### config.mk
export PLATFORM = asap7
export DESIGN_NAME = mac_8
export DESIGN_NICKNAME = d
export VERILOG_FILES = /design/src/rtl/mac8_pkg.sv /design/src/rtl/mac8_mult.sv /design/src/rtl/mac_8.sv
export SDC_FILE = /design/constraint.sdc
export NUM_CORES = 1
export LEC_CHECK = 0
export ABC_AREA = 0
export BUFFER_PORTS_ARGS = -buffer_cell BUFx4_ASAP7_75t_R
export CAP_MARGIN = 20
export CORE_ASPECT_RATIO = 0.5
export CORE_UTILIZATION = 61
export CORNER = TC
export CTS_CLUSTER_DIAMETER = 5
export CTS_CLUSTER_SIZE = 24
export DETAILED_ROUTE_END_ITERATION = 6
export HOLD_SLACK_MARGIN = 10.0
export PLACE_DENSITY = 0.9
export SETUP_SLACK_MARGIN = 5.0
export SYNTH_ARGS = -nofsm -noshare
export SYNTH_HDL_FRONTEND = slang
export SYNTH_SLANG_ARGS = --single-unit
### constraint.sdc
# times in ps, capacitances in fF
create_clock -name clk -period 1152 [get_ports clk]
set_input_delay 115.2 -clock clk [delete_from_list [all_inputs] [get_ports clk]]
set_output_delay 115.2 -clock clk [all_outputs]
set_load 1 [all_outputs]
### src/rtl/mac8_pkg.sv
// mac8_pkg: shared widths and types for the mac_8 multiply-accumulate slice.
//   IN_W  : operand width (8)
//   ACC_W : accumulator width, always 2*IN_W so the exact product fits
//   operand_t / acc_t : operand and accumulator vector types
package mac8_pkg;
    localparam int IN_W  = 8;
    localparam int ACC_W = 16;
    typedef logic [IN_W-1:0]  operand_t;
    typedef logic [ACC_W-1:0] acc_t;
endpackage

### src/rtl/mac8_mult.sv
// mac8_mult: combinational unsigned IN_W x IN_W -> ACC_W array multiplier.
//   a, b : unsigned operands
//   p    : exact product (never exceeds ACC_W bits)
// Partial products are summed by a balanced adder tree stored in heap order:
// node k has children 2k+1 and 2k+2, leaves sit at IN_W-1 .. 2*IN_W-2.
module mac8_mult
    import mac8_pkg::*;
(
    input  logic [IN_W-1:0]  a,
    input  logic [IN_W-1:0]  b,
    output logic [ACC_W-1:0] p
);
    acc_t node [2*IN_W-1];
    for (genvar i = 0; i < IN_W; i++) begin : g_pp
        assign node[IN_W-1+i] = b[i] ? acc_t'(a) << i : '0;
    end
    for (genvar k = 0; k < IN_W-1; k++) begin : g_tree
        assign node[k] = node[2*k+1] + node[2*k+2];
    end
    assign p = node[0];
endmodule

### src/rtl/mac_8.sv
// mac_8: unsigned 8x8 multiply-accumulate with 16-bit wrapping accumulator.
//   clk   : rising-edge clock
//   reset : synchronous active-high, clears s and carry (priority over a/b)
//   a, b  : operands, accumulated as a*b on every non-reset edge
//   s     : registered accumulator, wraps modulo 2^ACC_W
//   carry : registered carry-out of the latest accumulation
// Optional macro MAC8_STICKY_CARRY_EN: carry holds once set until reset.
module mac_8
    import mac8_pkg::*;
(
    input  logic             clk,
    input  logic             reset,
    input  logic [IN_W-1:0]  a,
    input  logic [IN_W-1:0]  b,
    output logic [ACC_W-1:0] s,
    output logic             carry
);
    acc_t prod;
    logic [ACC_W:0] sum;
    logic carry_nxt;
    mac8_mult u_mult (.a(a), .b(b), .p(prod));
    assign sum = {1'b0, s} + {1'b0, prod};
`ifdef MAC8_STICKY_CARRY_EN
    assign carry_nxt = carry | sum[ACC_W];
`else
    assign carry_nxt = sum[ACC_W];
`endif
    always_ff @(posedge clk) begin
        if (reset) begin
            s     <= '0;
            carry <= 1'b0;
        end else begin
            s     <= sum[ACC_W-1:0];
            carry <= carry_nxt;
        end
    end
endmodule

==> flow_summary_export.csv, run 1 <==
group,metric,value,unit
worst_setup_path,crit_path_max_fanout,17,
clock_tree,path_clk_slew,22,ps
layout,utilization,68.7,%
worst_setup_path,startpoint_type,"input port",
clock_tree,clk_latency,52,ps
global_route,grt_pass1_wl,1370,um
synthesis,synth_fp_nets,488,
clock_tree,cts_resized,0,
sta,period_minus_slack,1100,ps
layout,finalNetCount,507,
placement,preCtsSetupSlack,-5.20,ps
routing,wl_per_cell,1.58,um
synthesis,synth_seq_cells,17,
synthesis,yosysWarnings,1,
worst_setup_path,endpoint_kind,"register",
sta,fin_skew,2.74,ps
floorplan,start_util,63.7,%
sta,timing.fmax,909,MHz
layout,drive_gt1_share,54.8,%
routing,wl,797,um
sta,relSlewSlack,55.7,%
clock_tree,cts_buffer_depth,2,
power,power_density,5870,nW/um2
floorplan,row_count,23,
clock_tree,root_buffer,"BUFx4",
synthesis,yosysUniqueCellTypes,41,
synthesis,avgSynthCellArea,0.116,um2
synthesis,ys_top_cells_by_area,"XNOR2x2 17%, AND2x2 13%, FAx1 12%",
floorplan,ioPinCount,35,
synthesis,ys.flop_type,"DFFHQNx1",
layout,final-instance-count-excl-fill,504,
clock_tree,cts_setup_buffers,0,
floorplan,core_area,80.1,um2
worst_setup_path,worstSetupPathType,"input port to register",
floorplan,die_y,8.47,um
layout,area_delta_synth_final,7.79,%
sta,period_share,95.5,%
clock_tree,cts_made_buffers,3,
global_route,grt_use_total,7.99,%
placement,dpl.hpwl,680,um
global_route,grt_max_degree,26,
synthesis,netlist_area,51.1,um2
run,drv_cap,0,
placement,port_buffers,34,
global_route,overflow,0,
floorplan,die_w,14.9,um
routing,viasPerCell,7.15,
power,peakVddDrop,2620,uV
synthesis,synth_top_area_share,17.3,%
placement,dp_cells,500,
worst_setup_path,critical_path_arrival,1141,ps
sta,finalHoldViolations,0,
outcome,outcome,"complete, no violations",
placement,place.gp.congestion,0.525,
floorplan,dieArea,127,um2
layout,fill_cells,421,
synthesis,yosysSeqAreaShare,9.70,%
worst_setup_path,cpMostUsedCell,"FAx1",
worst_setup_path,cp.required,1192,ps
routing,vias,3605,
synthesis,syn-instance-count,440,
synthesis,yosysTopAreaCell,"XNOR2x2",
worst_setup_path,slowest_stage,"FAx1",
routing,drc,0,
synthesis,async_flop_share,0,%
sta,setup_ws,51.6,ps
routing,firstDrtPassIters,4,
clock_tree,cts_tree,"done",
sta,grt_setup_unrepaired,"false",
sta,worstMarginPinSlew,142,ps
clock_tree,cts_hold_buffers,0,
sta,slew_violations,0,
hold_path,hold_path_class,"register to register",
power,power,323,uW
layout,diodes,0,
clock_tree,cts.sinks,17,
synthesis,yosysMostFrequentCell,"AND2x2",
power,p_leak,44.6,nW
clock_tree,ctsHtreeMaxLevel,1,
synthesis,synth_commonest_cells,"77 x AND2x2, 60 x INVx1, 55 x XNOR2x2",
routing,ant_nets,0,
routing,drt-initial-drc-count,158,
sta,setup_viol,0,
worst_setup_path,critical-path-max-stage-delay,101,ps
global_route,grt_pass1_vias,3184,
sequential cells by signal, summed over array words and instances (netlist names):
register and cells:
s 16, carry 1
worst paths after layout:
path	from	end	slack, ps	cells after the start
worst min register to register	s[0]	s[0]	70	2
worst min-delay path	s[0]	s[0]	70	2
worst max register to register	s[0]	s[15]	496	21
worst max-delay path	b[1]	s[15]	52	30
cell families after synthesis:
family / synth area share [%]
compound gates: 16.8
xor+xnor: 21.7
simple gates: 26.1
buf+inv: 8.22
fa+ha+maj: 17.4
flops: 9.70
routing by layer:
metal / routed length, um / vias to the layer above / global-route usage (%)
M1: - / 1398 / -
M2: 358 / 2016 / 20.8
M3: 354 / 172 / 14.8
M4: 64 / 19 / 0.900
M5: 20 / 0 / 1.96
M6: 0 / 0 / 0
M7: 0 / - / 0
worst max-delay path, delay by kind of cell:
kind	cells	cell delay [ps]
compound gates	10	258
xor+xnor	1	38
fa+ha+maj	7	401
buf+inv	5	130
simple gates	7	193
layout make-up:
type / count / area (um2) / share of cell area (%)
Clock buffer: 4 / 0.744 / 1.35
Inverter: 60 / 2.62 / 4.77
Multi-Input combinational cell: 343 / 41.9 / 76.1
Timing Repair Buffer: 34 / 3.47 / 6.30
Sequential cell: 17 / 4.96 / 9.00
Tap cell: 46 / 1.34 / 2.44
where the power goes:
group          switching (mW)  total [mW]  internal [mW]
combinational           0.111       0.266          0.155
clock                 0.00619      0.0195         0.0133
sequential            0.00644      0.0380         0.0315
stage by stage:
step	setup TNS, ps	hold slack [ps]	area, um2
floorplan	0	67.2	51.1
global placement	0	69.2	54.3
detailed placement	-5.20	70.9	54.3
CTS	0	71.0	55.1
global route	0	75.1	55.1
finish	0	70.2	55.1
cell usage in the layout (no fill, tap or decap), types with 16 or more instances in the layout:
master    synthesis  final
AND3x1           16     16
DFFHQNx1         17     17
XNOR2x2          55     55
MAJx2            19     19
OA21x2           17     17
BUFx4             0     37
FAx1             30     30
AO21x1           22     22
INVx1            60     60
AND2x2           77     77
Note: power is estimated with default switching activity, not from simulation.
==> run 2, diff against run 1 <==
- CORE_ASPECT_RATIO: 0.5 -> 1.2
==> run 2 against run 1 <==
Compared with the run above: sequential share of layout area decreased by 0.071 points; critical path type unchanged; via count decreased by 3.1%; core utilization about the same; largest cell class unchanged; non-clock buffer count unchanged; register-to-register slack about the same; die area decreased by 1.6%; first-iteration DRC count decreased by 31%; setup slack got worse by 2.3 ps; sequential cell count unchanged; fmax decreased by 0.21%; highest routed layer unchanged; cell count increased by 5.2%.
==> flow_summary_export.csv, run 2 (synthesis results as in run 1) <==
group,metric,value,unit
worst_setup_path,crit_path_max_fanout,17,
routing,ant_nets,0,
routing,wl_m4,36,um
routing,wl,765,um
layout,finalNetCount,507,
layout,layout_common_cells,"77 x AND2x2, 60 x INVx1, 55 x XNOR2x2, 34 x BUFx4, 30 x FAx1",
outcome,outcome,"complete, no violations",
clock_tree,cts_made_buffers,3,
worst_setup_path,endpoint_kind,"register",
worst_setup_path,worstSetupPathType,"input port to register",
clock_tree,cts_buffer_depth,2,
floorplan,core_area,80.8,um2
clock_tree,clk_latency,46,ps
layout,diodes,0,
global_route,overflow,0,
hold_path,whs_endpoint,"s[0]",
clock_tree,ctsHtreeMaxLevel,1,
routing,wl_m3,439,um
hold_path,min_path_cells,2,
global_route,grt_use_total,7.85,%
sta,finalHoldViolations,0,
power,power,315,uW
layout,regMostFlops,"s",
global_route,grt_use_m2,16.7,%
sta,worstMarginPinSlew,142,ps
sta,grt_setup_unrepaired,"false",
worst_setup_path,critical-path-max-stage-delay,99,ps
worst_setup_path,critical_path_arrival,1137,ps
global_route,grt_pass1_vias,3387,
floorplan,ioPinCount,35,
clock_tree,cts_tree,"done",
layout,utilization,68.7,%
clock_tree,path_clk_slew,32,ps
global_route,grt_max_degree,26,
worst_setup_path,startpoint_type,"input port",
sta,relSlewSlack,55.7,%
run,drv_cap,0,
worst_setup_path,cp.required,1186,ps
routing,firstDrtPassIters,4,
floorplan,start_util,63.2,%
clock_tree,root_buffer,"BUFx2",
worst_setup_path,r2r_cells,21,
sta,period_share,95.7,%
placement,dpl.hpwl,664,um
routing,vias,3494,
layout,multi_input_area,41.9,um2
hold_path,hold_path_class,"register to register",
power,peakVddDrop,1830,uV
hold_path,hp-start,"s[0]",
worst_setup_path,reg2reg_to,"s[15]",
global_route,grt.busiest_layer,"M3",
sta,timing.fmax,907,MHz
clock_tree,cts_hold_buffers,0,
worst_setup_path,slowest_stage,"FAx1",
layout,top_regs,"s (16), carry (1)",
layout,fill_cells,432,
sta,slew_violations,0,
power,power_density,5680,nW/um2
layout,final_common_cell,"AND2x2",
clock_tree,cts.sinks,17,
placement,place.gp.congestion,0.520,
global_route,grt_pass1_wl,1380,um
layout,seqCellArea,4.96,um2
global_route,grt_use_m4,0.737,%
sta,period_minus_slack,1103,ps
routing,drc,0,
worst_setup_path,reg2reg_slack,496,ps
routing,wl_m2,268,um
placement,port_buffers,34,
worst_setup_path,rr_startpoint,"s[0]",
global_route,use_m3,18.2,%
layout,largest_reg_flops,16,
floorplan,die_w,10.4,um
floorplan,row_count,36,
power,p_leak,44.0,nW
routing,drt-initial-drc-count,109,
routing,wl_per_cell,1.44,um
floorplan,die_y,12.0,um
sta,fin_skew,3.44,ps
floorplan,dieArea,125,um2
sta,setup_viol,0,
worst_setup_path,cpMostUsedCell,"FAx1",
layout,area_delta_synth_final,8.65,%
routing,viasPerCell,6.59,
layout,drive_gt1_share,54.8,%
[run 2: changes by cell type in the layout (fill, tap and decap cells not counted)]
cell	change
BUFx4	-3
BUFx2	+3
BUFx10	+1
BUFx24	-1
[run 2: power breakdown]
group	switching [mW]	internal, mW	leakage [nW]	total [mW]
Sequential	0.00638	0.0315	3.86	0.0379
Clock	0.00583	0.00632	0.512	0.0122
Combinational	0.110	0.155	39.7	0.265
[run 2: worst max-delay path, delay by kind of cell]
family                   cells  cell delay (ps)
buffers and inverters        5              130
XOR/XNOR                     1               37
adder cells (fa/ha/maj)      7              400
AND/OR/NAND/NOR              7              192
AO/OA/AOI/OAI               10              258
[run 2: metal layers]
layer  part of all wire, %  vias up
M7                       0        -
M4                     4.7       25
M2                      35     1960
M1                       -     1400
M6                       0        0
M3                      57      109
M5                     2.7        0
[run 2: how the worst max path moves through the flow]
| stage | startpoint | cells after the start | end |
|---|---|---|---|
| floorplan | b[1] | 30 | s[15] |
| global placement | b[1] | 30 | s[15] |
| detailed placement | b[1] | 30 | s[15] |
| CTS | b[1] | 30 | s[15] |
| global route | b[1] | 30 | s[15] |
| finish | b[1] | 30 | s[15] |
[run 2: stage by stage]
step           instance area, um2  cells  setup TNS [ps]  setup slack, ps  hold slack [ps]
2_1_floorplan                51.1    440               0             70.9             67.2
3_3_place_gp                 55.1    526               0             23.4             69.7
3_5_place_dp                 55.1    526           -2.63            -2.63             72.1
4_1_cts                      55.5    530               0             50.8             71.0
5_1_grt                      55.5    530               0             5.08             73.5
6_report                     55.5    530               0             49.3             71.8
[run 2: cell type report]
| cell class | count | share of cell area, % |
|---|---|---|
| clock buffers | 4 | 0.762 |
| well taps | 72 | 3.78 |
| inverters | 60 | 4.73 |
| flip-flops and latches | 17 | 8.93 |
| repair buffers | 34 | 6.25 |
| multi-input cells | 343 | 75.5 |
[run 2: timing repair]
item,in CTS,in global routing
endpoints found under the hold margin,0,0
setup endpoints to repair,0,1
gates resized for setup,0,0
setup buffers,0,0
==> run 3, diff against run 2 <==
- MAX_ROUTING_LAYER: unset -> M5
- REMOVE_ABC_BUFFERS: unset -> 1
==> run 3 against run 2 <==
Compared with the run above: global-route usage up 3.0 points; routed wire length up 5.4%; clock skew up 0.92 ps; core utilization unchanged; largest cell class unchanged; fmax down 0.40%; cell count unchanged; highest routed layer unchanged; critical path depth unchanged; setup slack worse by 4.5 ps; clock power about the same; largest power group unchanged; critical endpoint unchanged.
==> flow_summary_export.csv, run 3 (synthesis results as in run 1) <==
group,metric,value,unit
floorplan,dieArea,125,um2
layout,drive_gt1_share,54.8,%
power,peakVddDrop,1620,uV
global_route,grt_use_total,10.8,%
layout,layout_common_cells,"77 x AND2x2, 60 x INVx1, 55 x XNOR2x2, 34 x BUFx4, 30 x FAx1",
layout,utilization,68.7,%
clock_tree,cts_setup_buffers,0,
worst_setup_path,cp.required,1187,ps
layout,fill_cells,401,
power,p_leak,44.0,nW
sta,period_minus_slack,1107,ps
worst_setup_path,cpMostUsedCell,"FAx1",
routing,wl,806,um
routing,wl_m3,455,um
floorplan,die_y,12.0,um
routing,viasPerCell,6.57,
layout,final_area,55.5,um2
layout,regMostFlops,"s",
layout,largest_reg_flops,16,
layout,area_delta_synth_final,8.65,%
clock_tree,ctsHtreeMaxLevel,1,
floorplan,core_area,80.8,um2
run,drv_cap,0,
clock_tree,cts_buffer_depth,2,
floorplan,ioPinCount,35,
worst_setup_path,critical-path-max-stage-delay,99,ps
outcome,outcome,"complete, no violations",
worst_setup_path,endpoint_kind,"register",
worst_setup_path,crit_path_max_fanout,17,
routing,highest_layer,"M5",
routing,vias,3484,
sta,worstMarginPinSlew,142,ps
placement,place.gp.congestion,0.578,
clock_tree,cts_resized,0,
sta,relSlewSlack,55.6,%
floorplan,row_count,36,
clock_tree,clk_latency,47,ps
routing,wl_per_cell,1.52,um
global_route,grt_pass1_wl,1450,um
layout,finalNetCount,507,
sta,slew_violations,0,
clock_tree,cts_made_buffers,3,
global_route,grt_max_degree,26,
sta,setup_tns,0,ps
placement,preCtsSetupSlack,-12.2,ps
routing,wl_m4,30,um
routing,firstDrtPassIters,4,
sta,period_share,96.1,%
placement,port_buffers,34,
clock_tree,cts_hold_buffers,0,
layout,top_regs,"s (16), carry (1)",
routing,drc,0,
worst_setup_path,worstSetupPathType,"input port to register",
sta,setup_viol,0,
power,power_density,5700,nW/um2
clock_tree,cts.sinks,17,
global_route,grt_pass1_vias,3481,
floorplan,die_w,10.4,um
routing,wl_m2,300,um
sta,setup_ws,44.8,ps
sta,grt_setup_unrepaired,"false",
routing,ant_nets,0,
routing,drt-initial-drc-count,130,
sta,finalHoldViolations,0,
placement,dpl_cell_area,55.1,um2
clock_tree,root_buffer,"BUFx2",
clock_tree,path_clk_slew,33,ps
sta,fin_skew,4.36,ps
placement,dpl.hpwl,673,um
global_route,overflow,0,
layout,final_common_cell,"AND2x2",
power,power,317,uW
sta,timing.fmax,903,MHz
hold_path,hold_path_class,"register to register",
worst_setup_path,slowest_stage,"FAx1",
worst_setup_path,startpoint_type,"input port",
layout,diodes,0,
clock_tree,cts_tree,"done",
worst_setup_path,reg2reg_slack,488,ps
floorplan,start_util,63.2,%
worst_setup_path,critical_path_arrival,1142,ps
## run 3: worst paths after layout
path | start | endpoint | depth (start not counted)
max | b[1] | s[15] | 30
min | s[0] | s[0] | 2
max reg2reg | s[0] | s[15] | 21
min reg2reg | s[0] | s[0] | 2
## run 3: per-layer routing
metal / track usage [%] / up-vias
M7: - / -
M6: - / 0
M5: 2.20 / 0
M4: 0.448 / 24
M3: 18.7 / 135
M2: 18.3 / 1926
M1: - / 1399
## run 3: layout make-up
class                   count  area, um2  share of cell area [%]
clock buffers               4      0.423                   0.762
inverters                  60       2.62                    4.73
multi-input cells         343       41.9                    75.5
flip-flops and latches     17       4.96                    8.93
well taps                  72       2.10                    3.78
repair buffers             34       3.47                    6.25
## run 3: per-stage QoR
stage          hold WS [ps]  std cells
2_1_floorplan          66.9        420
3_3_place_gp           68.9        526
3_5_place_dp           72.0        526
4_1_cts                71.0        530
5_1_grt                72.6        530
6_report               71.9        530
## run 3: report_power, final
group	leakage, nW	switching (mW)	internal [mW]
combinational	39.7	0.112	0.155
sequential	3.86	0.00643	0.0315
clock	0.512	0.00596	0.00631
## run 3: critical path: cells and delay by family
kind                       cells  cell delay [ps]
AOI/OAI and AO/OA             10              259
xor gates and xnor gates       1               37
adders and majority gates      7              403
buffers and inverters          5              132
and+or+nand+nor                7              193
